`src/rtl/regfile_trace_monitor.sv`:
```
// Register-file shadow with a timestamped write trace (FWFT valid/ready, drops counted when full) and a non-zero register dump engine.
// Optional macro REGFILE_TRACE_WATCH_EN adds a sticky address/data watchpoint (watch_addr, watch_data, watch_clr, watch_hit).

module rtm_fifo #(
  parameter int WIDTH = 8,
  parameter int DEPTH = 8
) (
  input  logic             clock,
  input  logic             reset,
  input  logic             push,
  input  logic [WIDTH-1:0] push_dat,
  input  logic             pop,
  output logic [WIDTH-1:0] head_dat,
  output logic             empty,
  output logic             full
);
  localparam int PW = $clog2(DEPTH);

  logic [WIDTH-1:0] mem [DEPTH];
  logic [PW:0]      wr_ptr;
  logic [PW:0]      rd_ptr;
  logic             push_acc;
  logic             pop_acc;

  assign empty    = (wr_ptr == rd_ptr);
  assign full     = (wr_ptr[PW] != rd_ptr[PW]) && (wr_ptr[PW-1:0] == rd_ptr[PW-1:0]);
  assign pop_acc  = pop && !empty;
  // A pop in the same cycle frees the slot, so a full FIFO still takes the push.
  assign push_acc = push && (!full || pop_acc);
  assign head_dat = mem[rd_ptr[PW-1:0]];

  always_ff @(posedge clock) begin
    if (reset) begin
      wr_ptr <= '0;
      rd_ptr <= '0;
    end else begin
      if (push_acc) wr_ptr <= wr_ptr + (PW+1)'(1);
      if (pop_acc)  rd_ptr <= rd_ptr + (PW+1)'(1);
    end
  end

  always_ff @(posedge clock) begin
    if (push_acc) mem[wr_ptr[PW-1:0]] <= push_dat;
  end
endmodule

module regfile_trace_monitor #(
  parameter int DATA_WIDTH  = 32,
  parameter int ADDR_WIDTH  = 5,
  parameter int NUM_REGS    = 32,
  parameter int FIFO_DEPTH  = 8,
  parameter int CYCLE_WIDTH = 16,
  parameter int STATUS_REG  = 30
) (
  input  logic                   clock,
  input  logic                   reset,
  input  logic                   rf_we,
  input  logic [ADDR_WIDTH-1:0]  rf_waddr,
  input  logic [DATA_WIDTH-1:0]  rf_wdata,
  input  logic [ADDR_WIDTH-1:0]  rd_addr,
  output logic [DATA_WIDTH-1:0]  rd_data,
  output logic                   trc_valid,
  input  logic                   trc_ready,
  output logic [ADDR_WIDTH-1:0]  trc_addr,
  output logic [DATA_WIDTH-1:0]  trc_data,
  output logic [CYCLE_WIDTH-1:0] trc_cycle,
  output logic                   trc_status,
  output logic [7:0]             overflow_cnt,
`ifdef REGFILE_TRACE_WATCH_EN
  input  logic [ADDR_WIDTH-1:0]  watch_addr,
  input  logic [DATA_WIDTH-1:0]  watch_data,
  input  logic                   watch_clr,
  output logic                   watch_hit,
`endif
  input  logic                   dump_start,
  output logic                   dump_busy,
  output logic                   dump_valid,
  input  logic                   dump_ready,
  output logic [ADDR_WIDTH-1:0]  dump_addr,
  output logic [DATA_WIDTH-1:0]  dump_data,
  output logic                   dump_done
);
  localparam logic [ADDR_WIDTH:0]   NREG     = (ADDR_WIDTH+1)'(NUM_REGS);
  localparam logic [ADDR_WIDTH-1:0] LAST_IDX = ADDR_WIDTH'(NUM_REGS - 1);
  localparam logic [ADDR_WIDTH-1:0] STAT_IDX = ADDR_WIDTH'(STATUS_REG);

  typedef struct packed {
    logic [ADDR_WIDTH-1:0]  addr;
    logic [DATA_WIDTH-1:0]  data;
    logic [CYCLE_WIDTH-1:0] cycle;
    logic                   status;
  } evt_t;

  typedef enum logic [1:0] {IDLE, SCAN, EMIT, DONE} dstate_t;

  logic [DATA_WIDTH-1:0]  shadow [NUM_REGS];
  logic [CYCLE_WIDTH-1:0] cyc;
  logic                   wr_ok;
  evt_t                   evt_in;
  evt_t                   evt_head;
  logic                   fifo_empty;
  logic                   fifo_full;
  logic                   trc_pop;
  logic [7:0]             ovf;

  dstate_t                state;
  dstate_t                state_nxt;
  logic [ADDR_WIDTH-1:0]  idx;
  logic [ADDR_WIDTH-1:0]  lat_addr;
  logic [DATA_WIDTH-1:0]  lat_data;
  logic                   scan_nz;
  logic                   at_last;

  assign wr_ok = rf_we && (rf_waddr != '0) && ({1'b0, rf_waddr} < NREG);

  always_ff @(posedge clock) begin
    if (reset) cyc <= '0;
    else       cyc <= cyc + CYCLE_WIDTH'(1);
  end

  // r0 is never written, so it reads zero without a special case.
  always_ff @(posedge clock) begin
    if (reset) begin
      for (int i = 0; i < NUM_REGS; i++) shadow[i] <= '0;
    end else if (wr_ok) begin
      shadow[rf_waddr] <= rf_wdata;
    end
  end

  assign rd_data = ({1'b0, rd_addr} < NREG) ? shadow[rd_addr] : '0;

  always_comb begin
    evt_in        = '0;
    evt_in.addr   = rf_waddr;
    evt_in.data   = rf_wdata;
    evt_in.cycle  = cyc;
    evt_in.status = (rf_waddr == STAT_IDX);
  end

  rtm_fifo #(
    .WIDTH ($bits(evt_t)),
    .DEPTH (FIFO_DEPTH)
  ) u_evt_fifo (
    .clock    (clock),
    .reset    (reset),
    .push     (wr_ok),
    .push_dat (evt_in),
    .pop      (trc_pop),
    .head_dat (evt_head),
    .empty    (fifo_empty),
    .full     (fifo_full)
  );

  assign trc_valid  = !fifo_empty;
  assign trc_pop    = trc_valid && trc_ready;
  assign trc_addr   = trc_valid ? evt_head.addr   : '0;
  assign trc_data   = trc_valid ? evt_head.data   : '0;
  assign trc_cycle  = trc_valid ? evt_head.cycle  : '0;
  assign trc_status = trc_valid ? evt_head.status : 1'b0;

  always_ff @(posedge clock) begin
    if (reset)
      ovf <= '0;
    else if (wr_ok && fifo_full && !trc_pop && (ovf != 8'hFF))
      ovf <= ovf + 8'd1;
  end
  assign overflow_cnt = ovf;

`ifdef REGFILE_TRACE_WATCH_EN
  logic watch_now;
  assign watch_now = wr_ok && (rf_waddr == watch_addr) && (rf_wdata == watch_data);

  always_ff @(posedge clock) begin
    if (reset)          watch_hit <= 1'b0;
    else if (watch_now) watch_hit <= 1'b1;
    else if (watch_clr) watch_hit <= 1'b0;
  end
`endif

  assign scan_nz = (shadow[idx] != '0);
  assign at_last = (idx == LAST_IDX);

  always_ff @(posedge clock) begin
    if (reset) state <= IDLE;
    else       state <= state_nxt;
  end

  always_comb begin
    state_nxt = state;
    case (state)
      IDLE: if (dump_start) state_nxt = SCAN;
      SCAN: begin
        if (scan_nz)      state_nxt = EMIT;
        else if (at_last) state_nxt = DONE;
      end
      EMIT: if (dump_ready) state_nxt = at_last ? DONE : SCAN;
      DONE: state_nxt = IDLE;
      default: state_nxt = IDLE;
    endcase
  end

  // The EMIT beat is latched, so later writes to that register do not disturb it.
  always_ff @(posedge clock) begin
    if (reset) begin
      idx      <= '0;
      lat_addr <= '0;
      lat_data <= '0;
    end else begin
      case (state)
        IDLE: if (dump_start) idx <= ADDR_WIDTH'(1);
        SCAN: begin
          if (scan_nz) begin
            lat_addr <= idx;
            lat_data <= shadow[idx];
          end else if (!at_last) begin
            idx <= idx + ADDR_WIDTH'(1);
          end
        end
        EMIT: if (dump_ready && !at_last) idx <= idx + ADDR_WIDTH'(1);
        default: ;
      endcase
    end
  end

  always_comb begin
    dump_busy  = (state != IDLE);
    dump_valid = (state == EMIT);
    dump_done  = (state == DONE);
    dump_addr  = '0;
    dump_data  = '0;
    if (state == EMIT) begin
      dump_addr = lat_addr;
      dump_data = lat_data;
    end
  end
endmodule

```
`config.mk`:
```
export PLATFORM = asap7
export DESIGN_NAME = regfile_trace_monitor
export DESIGN_NICKNAME = d
export VERILOG_FILES = /design/src/rtl/regfile_trace_monitor.sv
export SDC_FILE = /design/constraint.sdc
export NUM_CORES = 2
export LEC_CHECK = 0
export BUFFER_PORTS_ARGS = -buffer_cell BUFx2_ASAP7_75t_R
export CORE_MARGIN = 1
export CORE_UTILIZATION = 48
export CORNER = BC
export DETAILED_ROUTE_END_ITERATION = 8
export PLACE_DENSITY = 0.66
export REMOVE_ABC_BUFFERS = 1
export SLEW_MARGIN = 20
export SYNTH_ARGS = -nofsm -noshare
export SYNTH_HDL_FRONTEND = slang
export SYNTH_SLANG_ARGS = --single-unit
```
`constraint.sdc`:
```
# times in ps, capacitances in fF
create_clock -name clock -period 370 [get_ports clock]
set_input_delay 74 -clock clock [delete_from_list [all_inputs] [get_ports clock]]
set_output_delay 74 -clock clock [all_outputs]
set_load 10 [all_outputs]
```
==> run summary <==
The tools report the count of inserted antenna diode cells as 0. The library cell used most frequently in the layout, excluding fill and tap cells, is DFFHQNx1. In the layout the commonest cells are DFFHQNx1 (1503), OA21x2 (1308), NAND2x1 (1025), AO21x1 (828), INVx1 (782). The count of vias placed by the detailed router was 98969; the maximum fanout along the worst path was 18.

The run gives 1508 as the number of clock sinks. The number of violations reported at the end of detailed-routing iteration 0 is 2987, and the proportion of register bits with asynchronous set or reset after synthesis is 0%. In the global route stage, overall resource usage came out at 15.8%. Power comes to 19.0 mW.

The end of the worst register-to-register path is lat_data[1]. Synthesis handed over a netlist of 10052 instances. The count of nets after finishing is 9946. For the final total negative setup slack, the log shows -2561 ps. Among all flip-flop cells after synthesis, the most frequent one is DFFHQNx1.

The area growth from synthesis to layout is 7.27%. The yosys synthesis warning count was 1. The pre-antenna-repair detailed-routing pass consisted of 5 iterations.

In this run, synthesis produced a sequential element count of 1508. The logs give 35.9% for the share of the yosys chip area belonging to registers and 2530 sq um for the placeable core region. The tools report the kind of capture point of the worst setup path as a flip-flop.

The clock reaches the later pin of the worst-skew pair after 88 ps. The run gives 53600 um as the first-pass GRT wire length. The H-tree was split into 3 levels. The detailed router put a total of 12700 um of wire on M2.

For the final database, setup skew stands at 13.4 ps. The startpoint type of the worst setup path was a flip-flop. The worst pin sits at a relative slew slack of 14.2%.

The final RePlAce weighted congestion is 0.618, and the worst setup margin is -48.3 ps. The number of max-slew violations in the final report is 0. Leakage power total: 975 nW. Top achievable clock speed: 2.39 GHz. Summing all non-filler instances in the final layout gives an area of 1310 sq um. After detailed routing, the M3 layer carries 18400 um of wire.

The worst hold path class was in2reg. The mapped netlist covers 1220 sq um. Dividing the detail-routed via count by the number of cells gives 9.41. The number of clock buffers inserted by TritonCTS was 82; the fraction of post-synthesis cell area in the top cell type by area was 35.9%. The critical path required time is 439 ps, and the number of buffers added on ports is 182. 183 I/O pins were placed. The worst setup path is of the reg2reg kind.

The run gives 0 as the residual DRC count. Among cell families on the critical path, the largest total delay comes from simple AND/OR/NAND/NOR gates. For the largest net degree at the start of global routing, the log shows 134.

The HPWL after detailed placement is 24500 um. The total length of routed wires came out at 38000 um. The checks that failed: negative setup slack. For hold timing, the worst endpoint is u_evt_fifo.mem[5][51]. The initial cell density of the core was 48.3%. The maximum cell stage delay along the critical path works out to 57 ps.

The floorplan step set the die height to 52.5 um. Via count of the first global-routing pass: 83530. The worst endpoint data arrival time is 487 ps.

Setup repair after global routing could not meet its margin everywhere. The sum of buffers and inverters on the critical path was 4. The cell type with the highest aggregate area in the netlist is DFFHQNx1.

The number of cells on the worst hold path was 2; the clock input transition at the sequential cells of the worst setup and hold paths was 16 ps. For the number of different library cells in the post-synthesis netlist, the log shows 37. Traced cell by cell, the critical path runs through BUFx12f, BUFx12f, BUFx12f, NAND2x1, OA211x2, AO21x1, OR4x1, AND4x1, OR4x1, OR4x2, OR3x1, NAND2x2, BUFx6f, OA211x2. CTS placed an instance of BUFx16f at the clock tree root. In this run the power density over the cells is 14500 nW/um^2. TritonCTS built the clock tree. The area of the die was 2760 sq um; the sum of M4 wire segment lengths after detailed routing was 5960 um. The time the final worst path needs with I/O delays and setup was 418 ps; the peak supply drop was 6.26 mV. The slew at the pin closest to its max-slew limit is 275 ps. The total overflow left after global routing is 0. The count of final hold-check violations is 0, and the final clock period utilization by the worst path is 113%. The total placed instance area is 1240 sq um. Averaged over all synthesized cells, the footprint is 0.122 sq um. The final number of setup-violating endpoints was 102; the register-to-register setup slack was -48 ps. The count of nets left with antenna violations once routing finished came out at 0. Dividing the detail-routed wire length by the instance count gives 3.61 um. OpenSTA, run right after detailed placement, puts the worst setup slack at -47.4 ps. The tools report the number of buffers on the longest clock path as 3. The startpoint of the worst hold path was rf_waddr[2]. The slowest stage of the critical path is the DFFHQNx3 cell. The run finished, with violations left.

The worst register-to-register path has a depth of 14. After synthesis, the cell types taking the most area are DFFHQNx1 (36%), OA21x2 (11%), NAND2x1 (7.5%). The logs give 186 for the row count and 51.8% for the utilization after layout.

Across the run, the number of max-cap violations was 0. The floorplan step set the die width to 52.5 um. Of the cells placed in the final design, the portion with a size suffix greater than 1 is 37.6%.

The most numerous cell type found on the critical path is BUFx12f.
[per-stage QoR]
step	std cells	hold slack, ps
after floorplan	8905	36.5
after global placement	10296	37.2
after detailed placement	10296	37.5
after CTS	10505	0.853
after global routing	10521	12.1
final	10521	17.1
[logic make-up (layout without fill, tap and decap cells)]
kind of cell	count (synthesis)	after routing	share of synthesized area (%)
and+or+nand+nor	2401	2401	17.3
DFF	1508	1508	35.9
AOI/OAI and AO/OA	4191	4191	36.9
buffers and inverters	1941	1850	9.78
xor gates and xnor gates	11	11	0.144
[power breakdown]
| group | total [mW] | leakage (nW) | internal (mW) | switching, mW |
|---|---|---|---|---|
| Sequential | 7.43 | 242 | 7.08 | 0.344 |
| Combinational | 5.62 | 686 | 2.70 | 2.92 |
| Clock | 5.95 | 46.7 | 3.55 | 2.40 |
[sequential cells by signal (all words and copies together) (netlist names), named ones only]
name and cells:
lat_data 32, u_evt_fifo.mem 432, idx 5, u_evt_fifo.wr_ptr 4
shadow 992, u_evt_fifo.rd_ptr 4, state 2, cyc 16
overflow_cnt 8, lat_addr 5
[routing by layer]
layer / up-vias / share of wire [%] / GRT usage (%)
M7: - / 0.016 / 0.0119
M6: 4 / 0.13 / 0.123
M3: 8692 / 49 / 32.8
M5: 34 / 2.2 / 2.37
M4: 708 / 16 / 4.74
M2: 54780 / 33 / 36.8
M1: 34751 / - / -
[cells in the mapped netlist (13+ instances only)]
cell      count
DFFHQNx1   1508
OA21x2     1308
BUFx2      1096
NAND2x1    1048
AO21x1      828
INVx1       793
OA211x2     749
OAI21x1     630
AO32x1      405
AND2x2      387
OR3x1       313
NOR2x1      244
AND3x1      210
AOI21x1     114
OR2x2       103
OR4x1        76
AO221x1      67
AO33x2       41
BUFx3        38
AND4x1       14
AOI22x1      13
[how the worst max path moves through the flow]
stage / endpoint / startpoint / cells after the start
after global placement: lat_data[8] / flip-flop / 13
after detailed placement: lat_data[9] / flip-flop / 13
after CTS: lat_data[31] / flip-flop / 14
after floorplan: lat_addr[0] / flip-flop / 10
after global routing: lat_data[16] / flip-flop / 15
final: lat_data[1] / flip-flop / 14
[what timing repair did]
action,4_1_cts,5_1_grt
setup endpoints to repair,165,165
pin swaps,55,24
hold buffers,2,0
hold endpoints to repair,6,0
resized for setup,382,52
cloned,34,3
setup buffers,26,13
[final cells by class]
| type | count | area (sq um) |
|---|---|---|
| Fill cell | 12475 | 1220 |
| Multi-Input combinational cell | 6603 | 667 |
| Sequential cell | 1508 | 440 |
| Timing Repair Buffer | 909 | 108 |
| Clock buffer | 119 | 43.4 |
| Inverter | 794 | 35.1 |
| Tap cell | 560 | 16.3 |
| Clock inverter | 28 | 2.97 |
(Power assumes the default switching activity.)
